## src/rtl/arith_pkg.sv

```systemverilog
// Shared types for the registered four-function arithmetic unit.
package arith_pkg;
  typedef logic [1:0] op_t;

  localparam op_t OP_DEC_A = 2'b00;
  localparam op_t OP_ADD   = 2'b01;
  localparam op_t OP_SUB   = 2'b10;
  localparam op_t OP_NEG_B = 2'b11;

  typedef struct packed {
    logic carry;
    logic ovf;
    logic zero;
    logic neg;
  } flags_t;
endpackage

```

## src/rtl/arith_unit_seq_if.sv

```systemverilog
// Operand/result handshake bundle between source, arith unit and consumer.
interface arith_if
  import arith_pkg::*;
#(
  parameter int WIDTH = 8
) ();
  logic             in_valid;
  logic             in_ready;
  op_t              op;
  logic [WIDTH-1:0] a;
  logic [WIDTH-1:0] b;
  logic             acc_sel;
  logic             acc_clr;
  logic             out_valid;
  logic             out_ready;
  logic [WIDTH-1:0] result;
  logic             carry;
  logic             ovf;
  logic             zero;
  logic             neg;
  logic             ovf_sticky;
  logic [WIDTH-1:0] acc;

  modport master (
    output in_valid, op, a, b, acc_sel, acc_clr, out_ready,
    input  in_ready, out_valid, result, carry, ovf, zero, neg, ovf_sticky, acc
  );

  modport slave (
    input  in_valid, op, a, b, acc_sel, acc_clr, out_ready,
    output in_ready, out_valid, result, carry, ovf, zero, neg, ovf_sticky, acc
  );
endinterface

```

## src/rtl/arith_addsub_core.sv

```systemverilog
// Combinational core: operand select, single adder, flags and optional saturation.
module arith_addsub_core
  import arith_pkg::*;
#(
  parameter int WIDTH    = 8,
  parameter bit SATURATE = 1'b0
) (
  input  op_t              op,
  input  logic [WIDTH-1:0] a,
  input  logic [WIDTH-1:0] acc,
  input  logic             acc_sel,
  input  logic [WIDTH-1:0] b,
  output logic [WIDTH-1:0] result,
  output flags_t           flags
);
  logic [WIDTH-1:0] ain, bin;
  logic             cin;
  logic [WIDTH:0]   full;
  logic [WIDTH-1:0] low;
  logic             ovf;

  always_comb begin
    ain = acc_sel ? acc : a;
    bin = b;
    cin = 1'b0;
    unique case (op)
      OP_DEC_A: bin = '1;
      OP_ADD:   bin = b;
      OP_SUB:   begin bin = ~b; cin = 1'b1; end
      OP_NEG_B: begin ain = '0; bin = ~b; cin = 1'b1; end
      default:  bin = b;
    endcase

    full = {1'b0, ain} + {1'b0, bin} + (WIDTH+1)'(cin);
    // low[WIDTH-1] is the carry into the MSB
    low  = {1'b0, ain[WIDTH-2:0]} + {1'b0, bin[WIDTH-2:0]} + WIDTH'(cin);
    ovf  = low[WIDTH-1] ^ full[WIDTH];

    result = full[WIDTH-1:0];
    if (SATURATE && ovf)
      result = full[WIDTH-1] ? {1'b0, {(WIDTH-1){1'b1}}} : {1'b1, {(WIDTH-1){1'b0}}};

    flags.carry = full[WIDTH];
    flags.ovf   = ovf;
    flags.zero  = (result == '0);
    flags.neg   = result[WIDTH-1];
  end
endmodule

```

## src/rtl/arith_unit_seq.sv

```systemverilog
// Registered arithmetic unit: valid/ready handshake, one-entry result register,
// accumulator and sticky overflow around the combinational add/sub core.
module arith_unit_seq
  import arith_pkg::*;
#(
  parameter int WIDTH    = 8,
  parameter bit SATURATE = 1'b0
) (
  input logic    clk,
  input logic    rst,
  arith_if.slave bus
);
  logic [WIDTH-1:0] core_res, result_q, acc_q;
  flags_t           core_flags, flags_q;
  logic             out_valid_q, sticky_q;
  logic             accept, deliver;

  arith_addsub_core #(.WIDTH(WIDTH), .SATURATE(SATURATE)) u_core (
    .op      (bus.op),
    .a       (bus.a),
    .acc     (acc_q),
    .acc_sel (bus.acc_sel),
    .b       (bus.b),
    .result  (core_res),
    .flags   (core_flags)
  );

  assign bus.in_ready = ~out_valid_q | bus.out_ready;
  assign accept       = bus.in_valid & bus.in_ready;
  assign deliver      = out_valid_q & bus.out_ready;

  always_ff @(posedge clk) begin
    if (rst) begin
      out_valid_q <= 1'b0;
      result_q    <= '0;
      flags_q     <= '0;
      acc_q       <= '0;
      sticky_q    <= 1'b0;
    end else begin
      if (accept) begin
        out_valid_q <= 1'b1;
        result_q    <= core_res;
        flags_q     <= core_flags;
      end else if (deliver) begin
        out_valid_q <= 1'b0;
      end
      // clear wins over the update from an op accepted in the same cycle
      if (bus.acc_clr) begin
        acc_q    <= '0;
        sticky_q <= 1'b0;
      end else if (accept) begin
        acc_q    <= core_res;
        sticky_q <= sticky_q | core_flags.ovf;
      end
    end
  end

  assign bus.out_valid  = out_valid_q;
  assign bus.result     = result_q;
  assign bus.carry      = flags_q.carry;
  assign bus.ovf        = flags_q.ovf;
  assign bus.zero       = flags_q.zero;
  assign bus.neg        = flags_q.neg;
  assign bus.ovf_sticky = sticky_q;
  assign bus.acc        = acc_q;
endmodule

```

## src/flat_wrapper.sv

```systemverilog
// flat-port wrapper written by rule: the top's interface ports become plain ports
module arith_unit_seq_flat import arith_pkg::*;
#(
  parameter int WIDTH    = 8,
  parameter bit SATURATE = 1'b0
)
  (clk, rst, bus_in_valid, bus_op, bus_a, bus_b, bus_acc_sel, bus_acc_clr, bus_out_ready, bus_in_ready, bus_out_valid, bus_result, bus_carry, bus_ovf, bus_zero, bus_neg, bus_ovf_sticky, bus_acc);
  arith_if #(.WIDTH(WIDTH)) bus_i ();
  input logic clk;
  input logic rst;
  input wire logic [$bits(bus_i.in_valid)-1:0] bus_in_valid;
  input wire logic [$bits(bus_i.op)-1:0] bus_op;
  input wire logic [$bits(bus_i.a)-1:0] bus_a;
  input wire logic [$bits(bus_i.b)-1:0] bus_b;
  input wire logic [$bits(bus_i.acc_sel)-1:0] bus_acc_sel;
  input wire logic [$bits(bus_i.acc_clr)-1:0] bus_acc_clr;
  input wire logic [$bits(bus_i.out_ready)-1:0] bus_out_ready;
  output wire logic [$bits(bus_i.in_ready)-1:0] bus_in_ready;
  output wire logic [$bits(bus_i.out_valid)-1:0] bus_out_valid;
  output wire logic [$bits(bus_i.result)-1:0] bus_result;
  output wire logic [$bits(bus_i.carry)-1:0] bus_carry;
  output wire logic [$bits(bus_i.ovf)-1:0] bus_ovf;
  output wire logic [$bits(bus_i.zero)-1:0] bus_zero;
  output wire logic [$bits(bus_i.neg)-1:0] bus_neg;
  output wire logic [$bits(bus_i.ovf_sticky)-1:0] bus_ovf_sticky;
  output wire logic [$bits(bus_i.acc)-1:0] bus_acc;
  assign bus_i.in_valid = bus_in_valid;
  assign bus_i.op = bus_op;
  assign bus_i.a = bus_a;
  assign bus_i.b = bus_b;
  assign bus_i.acc_sel = bus_acc_sel;
  assign bus_i.acc_clr = bus_acc_clr;
  assign bus_i.out_ready = bus_out_ready;
  assign bus_in_ready = bus_i.in_ready;
  assign bus_out_valid = bus_i.out_valid;
  assign bus_result = bus_i.result;
  assign bus_carry = bus_i.carry;
  assign bus_ovf = bus_i.ovf;
  assign bus_zero = bus_i.zero;
  assign bus_neg = bus_i.neg;
  assign bus_ovf_sticky = bus_i.ovf_sticky;
  assign bus_acc = bus_i.acc;
  arith_unit_seq #(.WIDTH(WIDTH), .SATURATE(SATURATE)) u_core (.clk(clk), .rst(rst), .bus(bus_i));
endmodule
```

## config.mk

```make
export PLATFORM = ihp-sg13g2
export DESIGN_NAME = arith_unit_seq_flat
export DESIGN_NICKNAME = d
export VERILOG_FILES = /design/src/rtl/arith_pkg.sv /design/src/rtl/arith_unit_seq_if.sv /design/src/rtl/arith_addsub_core.sv /design/src/rtl/arith_unit_seq.sv /design/src/flat_wrapper.sv
export SDC_FILE = /design/constraint.sdc
export NUM_CORES = 1
export LEC_CHECK = 0
export BUFFER_PORTS_ARGS = -buffer_cell sg13g2_buf_2
export CAP_MARGIN = 40
export CORE_MARGIN = 20
export CORE_UTILIZATION = 50
export CTS_CLUSTER_SIZE = 5
export DETAILED_ROUTE_END_ITERATION = 12
export GPL_TIMING_DRIVEN = 1
export PLACE_DENSITY = 0.79
export RECOVER_POWER = 50
export SETUP_SLACK_MARGIN = 0.02
export SYNTH_ARGS = -nofsm -noshare
export SYNTH_HDL_FRONTEND = slang
export SYNTH_SLANG_ARGS = --single-unit
```

## constraint.sdc

```tcl
create_clock -name clk -period 1.47 [get_ports clk]
set_input_delay 0.0735 -clock clk [delete_from_list [all_inputs] [get_ports clk]]
set_output_delay 0.0735 -clock clk [all_outputs]
set_load 0.01 [all_outputs]
```

Word level (Yosys, flattened, before mapping)
Cells that the tools add are included.
{ "word_totals": {"inputBits": 24, "output_inout_bits": 23, "elab_cells": 33, "ff_bits": 22} }
{ "op_classes": {"muxes": 6, "eq_ne": 3, "bitwise_logic": 7, "add_sub_neg": 4, "reduce_logical": 5} }
{ "op_table": {"columns": ["op", "count"], "rows": [
  ["8-bit case mux with 3 select lines", 1],
  ["8-bit 2-to-1 mux", 2],
  ["8-bit by 8-bit adder with 9-bit output", 1],
  ["9-bit by 1-bit adder with 9-bit output", 1],
  ["7-bit by 7-bit adder with 8-bit output", 1],
  ["8-bit by 1-bit adder with 8-bit output", 1],
  ["8-bit zero test", 1],
  ["8-bit inverter", 1],
  ["2-bit equality test, second input constant", 2],
  ["2-bit OR reduction", 2],
  ["1-bit 2-to-1 mux", 3],
  ["1-bit AND", 2],
  ["2-bit by 1-bit equality test with 1-bit output, second input constant", 1],
  ["2-bit zero test", 1],
  ["1-bit OR", 2],
  ["2-bit nonzero test", 1],
  ["1-bit inverter", 1],
  ["1-bit XOR", 1]
]} }

Logic depth before layout (Yosys ltp)
Gate-level depths: netlist of the first run.
{ "logic_depth": {"depth_word": 7, "depth_mapped": 11, "depth_no_buf": 9} }

By module
A second synthesis of the first run with hierarchy kept.
{ "unflattened": {"hier_cells": 226, "hier_area_um2": 3254.9} }
{ "modules_own_cells": {"columns": ["module", "cells_per_inst", "n_inst", "area_per_inst_um2"], "rows": [
  ["arith_unit_seq", 90, 1, 1743.6],
  ["arith_addsub_core", 136, 1, 1511.3]
]} }

Worst setup path before layout of the first run
Ideal clock, no wire load.
{ "synth_timing": {"path_type": "register -> register", "startpoint": "register u_core.acc_q[3], in the netlist u_core.bus.acc[3]", "endpoint": "register u_core.sticky_q, in the netlist u_core.bus.ovf_sticky", "setup_slack_ps": -138, "t_arrival_ps": 1490, "path_stages_with_launch": 11, "period_less_slack_ps": 1608, "required_ps": 1352, "path_cell_list": "dfrbpq_1 > mux2_2 > buf_8 > a22oi_1 > and4_1 > and4_1 > a21oi_2 > a221oi_1 > mux2_2 > a21oi_1 > nor2_1"} }
{ "synth_between": {"elab_chain_len": 6, "elab_cells_between_ends": 8} }
{ "synth_lines": {"columns": ["element", "line_no", "source"], "rows": [
  ["start: declaration", "arith_unit_seq.sv:13", "logic [WIDTH-1:0] core_res, result_q, acc_q;"],
  ["start signal: assignment", "arith_unit_seq.sv:52", "acc_q <= core_res;"],
  ["8-bit 2-to-1 mux *", "arith_addsub_core.sv:23", "ain = acc_sel ? acc : a;"],
  ["8-bit 2-to-1 mux *", "arith_addsub_core.sv:26", "unique case (op)"],
  ["8-bit by 8-bit adder with 9-bit output or 7-bit by 7-bit adder with 8-bit output (tied branches)", "arith_addsub_core.sv:34, arith_addsub_core.sv:36", null],
  ["9-bit by 1-bit adder with 9-bit output or 8-bit by 1-bit adder with 8-bit output (tied branches)", "arith_addsub_core.sv:34, arith_addsub_core.sv:36", null],
  ["1-bit XOR *", "arith_addsub_core.sv:37", "ovf = low[WIDTH-1] ^ full[WIDTH];"],
  ["1-bit OR *", "arith_unit_seq.sv:53", "sticky_q <= sticky_q | core_flags.ovf;"],
  ["end signal: assignment", "arith_unit_seq.sv:53", null],
  ["end: declaration", "arith_unit_seq.sv:15", "logic out_valid_q, sticky_q;"]
]} }
Mark *: on every way between the ends. The rest lies on a longest branch, timed or not.
A chain may end at the register's enable or synchronous reset.

Worst setup path in the final report of the first run
{ "layout_timing": {"startpoint": "register u_core.acc_q[3], in the netlist u_core.bus.acc[3]", "endpoint": "register u_core.flags_q (netlist bit u_core.bus.zero)"} }
{ "layout_between": {"elab_chain_len": 5} }
{ "layout_lines": {"columns": ["element", "line_no", "source"], "rows": [
  ["8-bit 2-to-1 mux", "arith_addsub_core.sv:23", null],
  ["8-bit 2-to-1 mux", "arith_addsub_core.sv:26", null],
  ["8-bit by 8-bit adder with 9-bit output", "arith_addsub_core.sv:34", "full = {1'b0, ain} + {1'b0, bin} + (WIDTH+1)'(cin);"],
  ["9-bit by 1-bit adder with 9-bit output", "arith_addsub_core.sv:34", null],
  ["8-bit zero test", "arith_addsub_core.sv:45", "flags.zero = (result == '0);"],
  ["end signal: assignment", "arith_unit_seq.sv:43", "flags_q <= core_flags;"],
  ["end: declaration", "arith_unit_seq.sv:14", "flags_t core_flags, flags_q;"]
]} }
Every way passes these cells.

==> results.yml, run 1 <==
synth:
  syn_area_um2: 3192
  synth_seq_cells: 21
  syn_inst: 232
  ys_types: 36
  synth.avg_cell_area_um2: 13.76
  ys_seq_area_frac: 0.3224
  yosysWarnings: 1
worst_hold_path:
  hold_end: "u_core.bus.out_valid$_SDFFE_PP0P_"
  hold_depth: 3
  hp-class: "input port to register"
  min_from: "bus_in_valid"
floorplan:
  rows: 20
  die_w_um: 119.9
  start_util: 0.5298
  nWellTaps: 0
  core_um2: 6024
  dieArea_um2: 14370
  io_pins: 47
  fp.dieH_um: 119.9
cells_and_area:
  fin_util: 0.7223
  fin_nets: 400
  area_delta_synth_final_pct: 36.33
  drive_above_1_share: 0.2095
  final_cell_mix: "buf_1, buf_2, nand2_1"
  final_common_cell: "buf_1"
  layoutNonFillerInstCount: 377
  insertedDiodeCount: 0
clock_tree:
  clk_pin_slew_ns: 0.04
  cts_tree: "built"
  numCtsBuffers: 5
  cts_buffer_depth: 2
  cts.sinks: 21
  cts_root_buffer: "buf_4"
  clk-insertion-delay-late_ns: 0.18
  h-tree-depth: 2
flow_run:
  drv_cap: 0
place:
  preCtsSetupSlack_ns: -0.2012
  dp.cells: 358
  hpwl_um: 6209
  gp_congestion: 0.5207
  io_buffers: 46
critical_path:
  cp.required_ns: 1.53
  reg2reg_slack_ns: -0.21
  worst-path-max-fanout: 6
  cp_common_cell: "a221oi_1"
  crit_path_start_kind: "register"
  slowest_delay_ns: 0.20
  crit_start: "u_core.bus.acc[3]$_SDFFE_PP0P_"
  critPathSlowestCell: "a221oi_1"
  reg2reg_from: "u_core.bus.acc[3]$_SDFFE_PP0P_"
  worstRegToRegCells: 11
  reg2reg_to: "u_core.bus.zero$_SDFFE_PP0P_"
  cp.arrival_ns: 1.74
  worstPathCellList: "mux2_2, buf_2, buf_1, a21o_1, a22oi_1, nand2_1, a221oi_1, a221oi_1, mux2_1, nand3b_1, o21ai_1"
  end_kind: "register"
  path_class: "register to register"
timing:
  setup_ws_ns: -0.2072
  slew_headroom: 0.8942
  fin_skew_ns: 0.001776
  fin_tns_setup_ns: -1.234
  finalSetupViolCount: 10
  fin_hold_ws_ns: 0.06683
  max_freq_mhz: 596.2
  drv_fanout: 0
  worstMarginPinSlew_ns: 0.2654
  period_share: 1.141
  hold_viol_final: 0
  drv_slew: 0
  min_period_ns: 1.677
  rsz0062_at_grt: "yes"
pwr:
  p_per_area_nw_per_um2: 357.1
  peakVddDrop_uv: 8653
  p_leak_nw: 124.6
grt:
  metal4_usage: 0
  grt_use_metal2: 0.1893
  overflow: 0
  grt_use_metal3: 0.1119
  grt_pass1_wl_um: 11930
  grt_pass1_vias: 1986
  grt_antenna_before_repair: 0
  gr-max-usage-layer: "Metal2"
  grt_max_degree: 9
  grt.total_usage: 0.07283
status:
  status: "complete, but fails checks"
  violations: "negative setup slack"
detailed_routing:
  dr.pass1.iters: 4
  antenna_left: 0
  drc: 0
  routedWlPerCell_um: 20.11
  drt_iter0_markers: 115
  vias_per_cell: 5.244
  wirelength_um: 7580
  vias: 1977
==> synth_stat cells, drive strengths merged <==
cell type  instances  area share
nand2             34       0.078
a21oi             29       0.088
dfrbpq            21        0.32
nor2              20       0.045
o21ai             19       0.054
buf               13       0.065
mux2              11       0.068
nor3              10       0.028
and2               8       0.023
nand2b             8       0.023
inv                7       0.013
nor2b              7       0.020
nand3              6       0.017
or2                6       0.019
xnor2              6       0.027
a21o               4       0.016
a221oi             4       0.018
and3               4       0.016
a22oi              3       0.010
nand3b             3       0.012
and4               2      0.0091
nand4              2      0.0068
nor4               2       0.010
or3                1      0.0040
tiehi              1      0.0023
xor2               1      0.0045
==> worst max path at each step <==
stage                                         endpoint  slack [ns]  depth (start not counted)
CTS                 u_core.bus.ovf_sticky$_SDFFE_PP0P_       -0.14                         11
floorplan           u_core.bus.ovf_sticky$_SDFFE_PP0P_       -0.05                         10
detailed placement  u_core.bus.ovf_sticky$_SDFFE_PP0P_       -0.20                         12
finish                    u_core.bus.zero$_SDFFE_PP0P_       -0.21                         11
global route              u_core.bus.zero$_SDFFE_PP0P_       -0.35                         11
global placement    u_core.bus.ovf_sticky$_SDFFE_PP0P_       -0.13                         12
==> registers in the layout, indices dropped and copies added (netlist names) <==
signal and cells:
u_core.bus.out_valid 1, u_core.bus.zero 1, u_core.bus.ovf 1, u_core.bus.result 8
u_core.bus.carry 1, u_core.bus.ovf_sticky 1, u_core.bus.acc 8
==> final cells by class <==
cell class | count | area, µm²
clock buffers | 5 | 72.58
clock inverters | 3 | 16.33
fillers | 339 | 1673
inverters | 7 | 39.92
multi-input cells | 190 | 1960
flip-flops and latches | 21 | 1036
tie cells | 21 | 152.4
repair buffers | 130 | 1074
==> logic make-up (layout without fill, tap and decap cells) <==
group	count (synthesis)	in the layout	synth area share
compound gates	59	59	0.1859
xor+xnor	7	7	0.03184
buf+inv	20	145	0.07732
flops	21	21	0.3224
mux	11	11	0.06822
other cells	1	21	0.002274
simple gates	113	113	0.3121
==> timing repair <==
item,in CTS,in global routing
pin swaps,5,10
endpoints found under the setup margin,10,12
resized for setup,5,8
setup buffers,5,6
hold buffers,0,0
cloned,0,0
==> metal layers <==
layer / wire, µm / share of wire
Metal2: 4266 / 0.56
Metal3: 3152 / 0.42
Metal4: 161 / 0.021
Metal5: 0 / 0
==> power breakdown <==
part / switching (W) / internal, W
logic: 0.000235 / 0.000217
registers: 0.0000140 / 0.000825
clock network: 0.000132 / 0.000132
total: 0.000380 / 0.00117
==> worst max-delay path: cells and delay by family, from the launching register on <==
kind                   cells  cell delay, ns
AOI/OAI and AO/OA          5            0.65
buffers and inverters      2            0.18
DFF                        1            0.19
muxes                      2            0.30
and+or+nand+nor            2            0.21
==> stage by stage <==
stage	total power, W	area [µm²]
after floorplan	0.001116	3353
after global routing	0.001633	4351
after CTS	0.001541	4293
after detailed placement	0.001268	4150
after global placement	0.001258	4150
final	0.001554	4351
(Power assumes the default switching activity.)
==> inputs of run 2 (changes only) <==
--- a/config.mk
+++ b/config.mk
@@ -5,8 +5,10 @@
 export SDC_FILE = /design/constraint.sdc
 export NUM_CORES = 1
 export LEC_CHECK = 0
+export ABC_AREA = 0
 export BUFFER_PORTS_ARGS = -buffer_cell sg13g2_buf_2
 export CAP_MARGIN = 40
+export CORE_ASPECT_RATIO = 1.4
 export CORE_MARGIN = 20
 export CORE_UTILIZATION = 50
 export CTS_CLUSTER_SIZE = 5
==> run 2 against run 1 <==
The flow still finishes with violations (negative setup slack). Sequential power about the same. Routed wire length unchanged. First-iteration DRC count decreased by 9.6%. Via count increased by 4.2%. Highest routed layer unchanged. Count of clock-buffer cells in the layout unchanged. Critical path depth unchanged. Total power decreased by 0.76%. Die area increased by 0.63%. Hold slack got worse by 0.0055 ns. Clock skew increased by 0.0030 ns. Combinational power decreased by 3%.
==> results.yml, run 2 (synthesis results as in run 1) <==
status:
  status: "complete, but fails checks"
  violations: "negative setup slack"
floorplan:
  rows: 24
  core_um2: 6096
  nWellTaps: 0
  io_pins: 47
  die_w_um: 107.5
  fp.dieH_um: 134.5
  dieArea_um2: 14460
  start_util: 0.5235
timing:
  rsz0062_at_grt: "yes"
  worstMarginPinSlew_ns: 0.2540
  drv_slew: 0
  setup_ws_ns: -0.1724
  max_freq_mhz: 608.9
  slew_headroom: 0.8987
  drv_fanout: 0
  finalSetupViolCount: 8
  fin_skew_ns: 0.004749
  hold_viol_final: 0
  period_share: 1.117
  min_period_ns: 1.642
detailed_routing:
  route.metal3.wl_um: 2810
  vias_per_cell: 5.675
  dr.pass1.iters: 4
  routedWlPerCell_um: 20.88
  wirelength_um: 7580
  route.metal4.wl_um: 437
  drc: 0
  wl_metal2_um: 4332
  antenna_left: 0
  drt_iter0_markers: 104
  vias: 2060
critical_path:
  end_kind: "register"
  reg2reg_slack_ns: -0.17
  worstRegToRegCells: 11
  worstPathCellList: "mux2_2, buf_1, a22oi_1, and4_1, and4_1, a21oi_2, a221oi_1, buf_2, xnor2_1, buf_2, o21ai_1"
  cp.arrival_ns: 1.72
  reg2reg_from: "u_core.bus.acc[4]$_SDFFE_PP0P_"
  path_class: "register to register"
  critPathSlowestCell: "dfrbpq_2"
  cp.required_ns: 1.55
  slowest_delay_ns: 0.19
  crit_family: "compound AO/OA/AOI/OAI gates"
  reg2reg_to: "u_core.bus.zero$_SDFFE_PP0P_"
  crit_buf_inv: 3
  worst-path-max-fanout: 7
  crit_path_start_kind: "register"
clock_tree:
  clk_pin_slew_ns: 0.04
  clk-insertion-delay-late_ns: 0.19
  cts_root_buffer: "buf_4"
  h-tree-depth: 2
  numCtsBuffers: 5
  cts_buffer_depth: 2
  cts_tree: "built"
  cts.sinks: 21
pwr:
  peakVddDrop_uv: 4895
  p_leak_nw: 135.5
  p_per_area_nw_per_um2: 366.2
grt:
  grt_antenna_before_repair: 0
  grt.total_usage: 0.07353
  grt_max_degree: 9
  grt_pass1_vias: 1903
  grt_pass1_wl_um: 11680
  overflow: 0
worst_hold_path:
  hold_depth: 3
  hold_end: "u_core.bus.out_valid$_SDFFE_PP0P_"
  hp-class: "input port to register"
  min_from: "bus_in_valid"
cells_and_area:
  nFillCells: 335
  insertedDiodeCount: 0
  final_cell_mix: "buf_1, buf_2, nand2_1"
  fin_nets: 386
  final_common_cell: "buf_1"
  area_delta_synth_final_pct: 31.95
  layoutNonFillerInstCount: 363
  drive_above_1_share: 0.2039
place:
  hpwl_um: 6084
  preCtsSetupSlack_ns: -0.1952
  io_buffers: 46
  dp.cells: 348
  gp_congestion: 0.5357
flow_run:
  drv_cap: 0
## run 2: worst max-delay path by stage
stage / startpoint / endpoint / cells after the start
6_report: u_core.bus.acc[4]$_SDFFE_PP0P_ / u_core.bus.zero$_SDFFE_PP0P_ / 11
5_1_grt: u_core.bus.acc[4]$_SDFFE_PP0P_ / u_core.bus.zero$_SDFFE_PP0P_ / 11
4_1_cts: u_core.bus.acc[4]$_SDFFE_PP0P_ / u_core.bus.zero$_SDFFE_PP0P_ / 10
3_5_place_dp: bus_acc_sel / u_core.bus.zero$_SDFFE_PP0P_ / 11
3_3_place_gp: bus_acc_sel / u_core.bus.zero$_SDFFE_PP0P_ / 11
2_1_floorplan: u_core.bus.acc[3]$_SDFFE_PP0P_ / u_core.bus.ovf_sticky$_SDFFE_PP0P_ / 10
## run 2: timing repair
action                                  CTS  global route
endpoints found under the setup margin    9            14
setup buffers                             7             3
hold buffers                              0             0
gates resized for setup                   5             7
pin swaps                                 3             3
## run 2: cell type report
cell class | count | area [µm²] | share of cell area
tie cells | 21 | 152.4 | 0.03619
flip-flops and latches | 21 | 1032 | 0.2452
clock buffers | 5 | 72.58 | 0.01723
repair buffers | 116 | 947.1 | 0.2249
clock inverters | 3 | 16.33 | 0.003878
inverters | 7 | 39.92 | 0.009479
multi-input cells | 190 | 1950 | 0.4632
## run 2: routing by layer
metal | vias to the layer above | part of all wire | track usage
Metal4 | 0 | 0.058 | 0.002683
Metal5 | - | 0 | 0
Metal2 | 915 | 0.57 | 0.2099
Metal3 | 87 | 0.37 | 0.09506
Metal1 | 1058 | - | -
## run 2: power breakdown
part	total, W	internal (W)	switching (W)
combinational	0.000439	0.000207	0.000231
clock	0.000266	0.000131	0.000134
sequential	0.000838	0.000824	0.0000133
## run 2: per-stage QoR
step / util / total power (W) / instance area (µm²) / TNS [ns] / hold WS [ns]
floorplan: - / 0.001116 / 3353 / -0.1553 / 0.1234
global placement: 0.6616 / 0.001246 / 4033 / -0.7731 / 0.2545
detailed placement: 0.6616 / 0.001252 / 4033 / -1.106 / 0.2571
CTS: 0.6869 / 0.001528 / 4188 / -0.6860 / 0.05578
global route: 0.6908 / 0.001611 / 4211 / -2.239 / 0.05042
finish: 0.6908 / 0.001542 / 4211 / -1.009 / 0.06129
## run 2: worst reg2reg max path, delay by kind of cell (launching register included)
kind            cells  stage delay [ns]
compound gates      4             0.35
xor+xnor            1             0.13
buf+inv             3             0.34
flops               1             0.19
mux                 1             0.18
simple gates        2             0.32
==> inputs of run 3 (changes only) <==
--- a/config.mk
+++ b/config.mk
@@ -14,7 +14,7 @@
 export CTS_CLUSTER_SIZE = 5
 export DETAILED_ROUTE_END_ITERATION = 12
 export GPL_TIMING_DRIVEN = 1
-export PLACE_DENSITY = 0.79
+export PLACE_DENSITY = 0.77
 export RECOVER_POWER = 50
 export SETUP_SLACK_MARGIN = 0.02
 export SYNTH_ARGS = -nofsm -noshare
==> run 3 against run 2 <==
The run still ends with negative setup slack unresolved. Utilization barely moved. Hold slack worse by 0.0085 ns. Setup slack gained 0.038 ns. Sequential share of layout area is essentially flat. Die area stayed put. Critical path type unchanged. Critical endpoint is now u_core.bus.result[7]$_SDFFE_PP0P_.
==> results.yml, run 3 (synthesis results as in run 1) <==
floorplan:
  die_w_um: 107.5
  dieArea_um2: 14460
  fp.dieH_um: 134.5
  core_um2: 6096
  nWellTaps: 0
  rows: 24
  start_util: 0.5235
  io_pins: 47
timing:
  min_period_ns: 1.605
  drv_slew: 0
  slew_headroom: 0.9103
  rsz0062_at_grt: "yes"
  finalSetupViolCount: 10
  fin_tns_setup_ns: -0.7534
  max_freq_mhz: 623.1
  fin_skew_ns: 0.004583
  worstMarginPinSlew_ns: 0.2248
  drv_fanout: 0
  hold_viol_final: 0
  period_share: 1.092
  setup_ws_ns: -0.1348
pwr:
  swShare: 0.2482
  netSwitchingPower_w: 0.0003844
  p_seq_frac: 0.541
  power_frac_clock: 0.174
  combPwrFrac: 0.285
  p_leak_nw: 133.0
  p_per_area_nw_per_um2: 368.0
  p_int_w: 0.001165
  peakVddDrop_uv: 5867
critical_path:
  end_kind: "register"
  path_class: "register to register"
  worst-path-max-fanout: 6
  cp.required_ns: 1.54
  cp.arrival_ns: 1.68
  crit_path_start_kind: "register"
status:
  violations: "negative setup slack"
  status: "complete, but fails checks"
cells_and_area:
  fin_nets: 384
  final_cell_mix: "buf_1, buf_2, nand2_1"
  regArea_um2: 1032
  insertedDiodeCount: 0
  drive_above_1_share: 0.2133
  fin_util: 0.6905
  multi_input_area_um2: 1954
  nFillCells: 353
  final_common_cell: "buf_1"
  area_delta_synth_final_pct: 31.89
  design_area_um2: 4209
place:
  io_buffers: 46
  placed_area_um2: 4044
  hpwl_um: 6236
  gp_congestion: 0.5211
clock_tree:
  cts_tree: "built"
  cts.sinks: 21
  h-tree-depth: 2
  cts_root_buffer: "buf_4"
  clk_pin_slew_ns: 0.05
  cts_buffer_depth: 2
  numCtsBuffers: 5
  clk-insertion-delay-late_ns: 0.19
  ctsHoldBuffers: 0
grt:
  grt_pass1_vias: 1895
  grt_max_degree: 9
  grt_pass1_wl_um: 11770
  overflow: 0
  grt_antenna_before_repair: 0
  grt.total_usage: 0.07530
detailed_routing:
  antenna_left: 0
  wirelength_um: 7612
  dr.pass1.iters: 4
  routedWlPerCell_um: 21.09
  drt_iter0_markers: 155
  vias_per_cell: 5.515
  vias: 1991
  drc: 0
worst_hold_path:
  hp-class: "input port to register"
flow_run:
  drv_cap: 0
## run 3: cell types whose count changed in the layout (fill, tap and decap cells not counted), sizes merged
cell  change
buf       -2
## run 3: worst max-delay path: stages (launching register included)
cell and delay [ns]:
dfrbpq_2 0.19, mux2_2 0.16, buf_2 0.09, a22oi_1 0.07, and4_1 0.16, and4_1 0.16
a21oi_2 0.07, a221oi_1 0.14, buf_2 0.14, xnor2_1 0.13, nand2_2 0.10, a21oi_2 0.07
## run 3: final cells by class
type	count	area share
multi-input cells	190	0.4642
flip-flops and latches	21	0.2453
repair buffers	114	0.2237
tie cells	21	0.03621
clock buffers	5	0.01724
inverters	7	0.009483
clock inverters	3	0.003879
## run 3: metrics by stage
| stage | hold slack [ns] | total power, W | setup slack, ns | std cells |
|---|---|---|---|---|
| after floorplan | 0.1234 | 0.001116 | -0.05178 | 252 |
| after global placement | 0.2523 | 0.001252 | -0.1319 | 348 |
| after detailed placement | 0.2607 | 0.001259 | -0.1851 | 348 |
| after CTS | 0.04750 | 0.001541 | -0.1024 | 362 |
| after global routing | 0.05371 | 0.001625 | -0.2283 | 361 |
| final | 0.05280 | 0.001549 | -0.1348 | 361 |
## run 3: per-layer routing
metal	global-route usage	vias to the layer above	wire, µm
Metal3	0.09974	56	2830
Metal4	0	0	359
Metal5	0	-	0
Metal1	-	1055	-
Metal2	0.2146	880	4422
## run 3: repair_timing
item                                    4_1_cts  5_1_grt
resized for setup                             1       11
pin swaps                                     3        8
endpoints found under the setup margin        9       16
setup buffers                                 6        1
## run 3: final timing paths
kind / depth (start not counted) / slack, ns / end / from
worst max-delay path: 11 / -0.13 / u_core.bus.result[7]$_SDFFE_PP0P_ / u_core.bus.acc[3]$_SDFFE_PP0P_
worst min-delay path: 3 / 0.05 / u_core.bus.out_valid$_SDFFE_PP0P_ / bus_in_valid
worst max register to register: 11 / -0.13 / u_core.bus.result[7]$_SDFFE_PP0P_ / u_core.bus.acc[3]$_SDFFE_PP0P_
worst min register to register: 2 / 0.29 / u_core.bus.ovf_sticky$_SDFFE_PP0P_ / u_core.bus.ovf_sticky$_SDFFE_PP0P_
## run 3: power groups by stage
stage	logic [W]	clock network (W)	registers (W)
after floorplan	0.000261	0	0.000855
after global placement	0.000404	0	0.000848
after detailed placement	0.000410	0	0.000848
after CTS	0.000423	0.000279	0.000839
after global routing	0.000484	0.000301	0.000840
final	0.000442	0.000269	0.000839
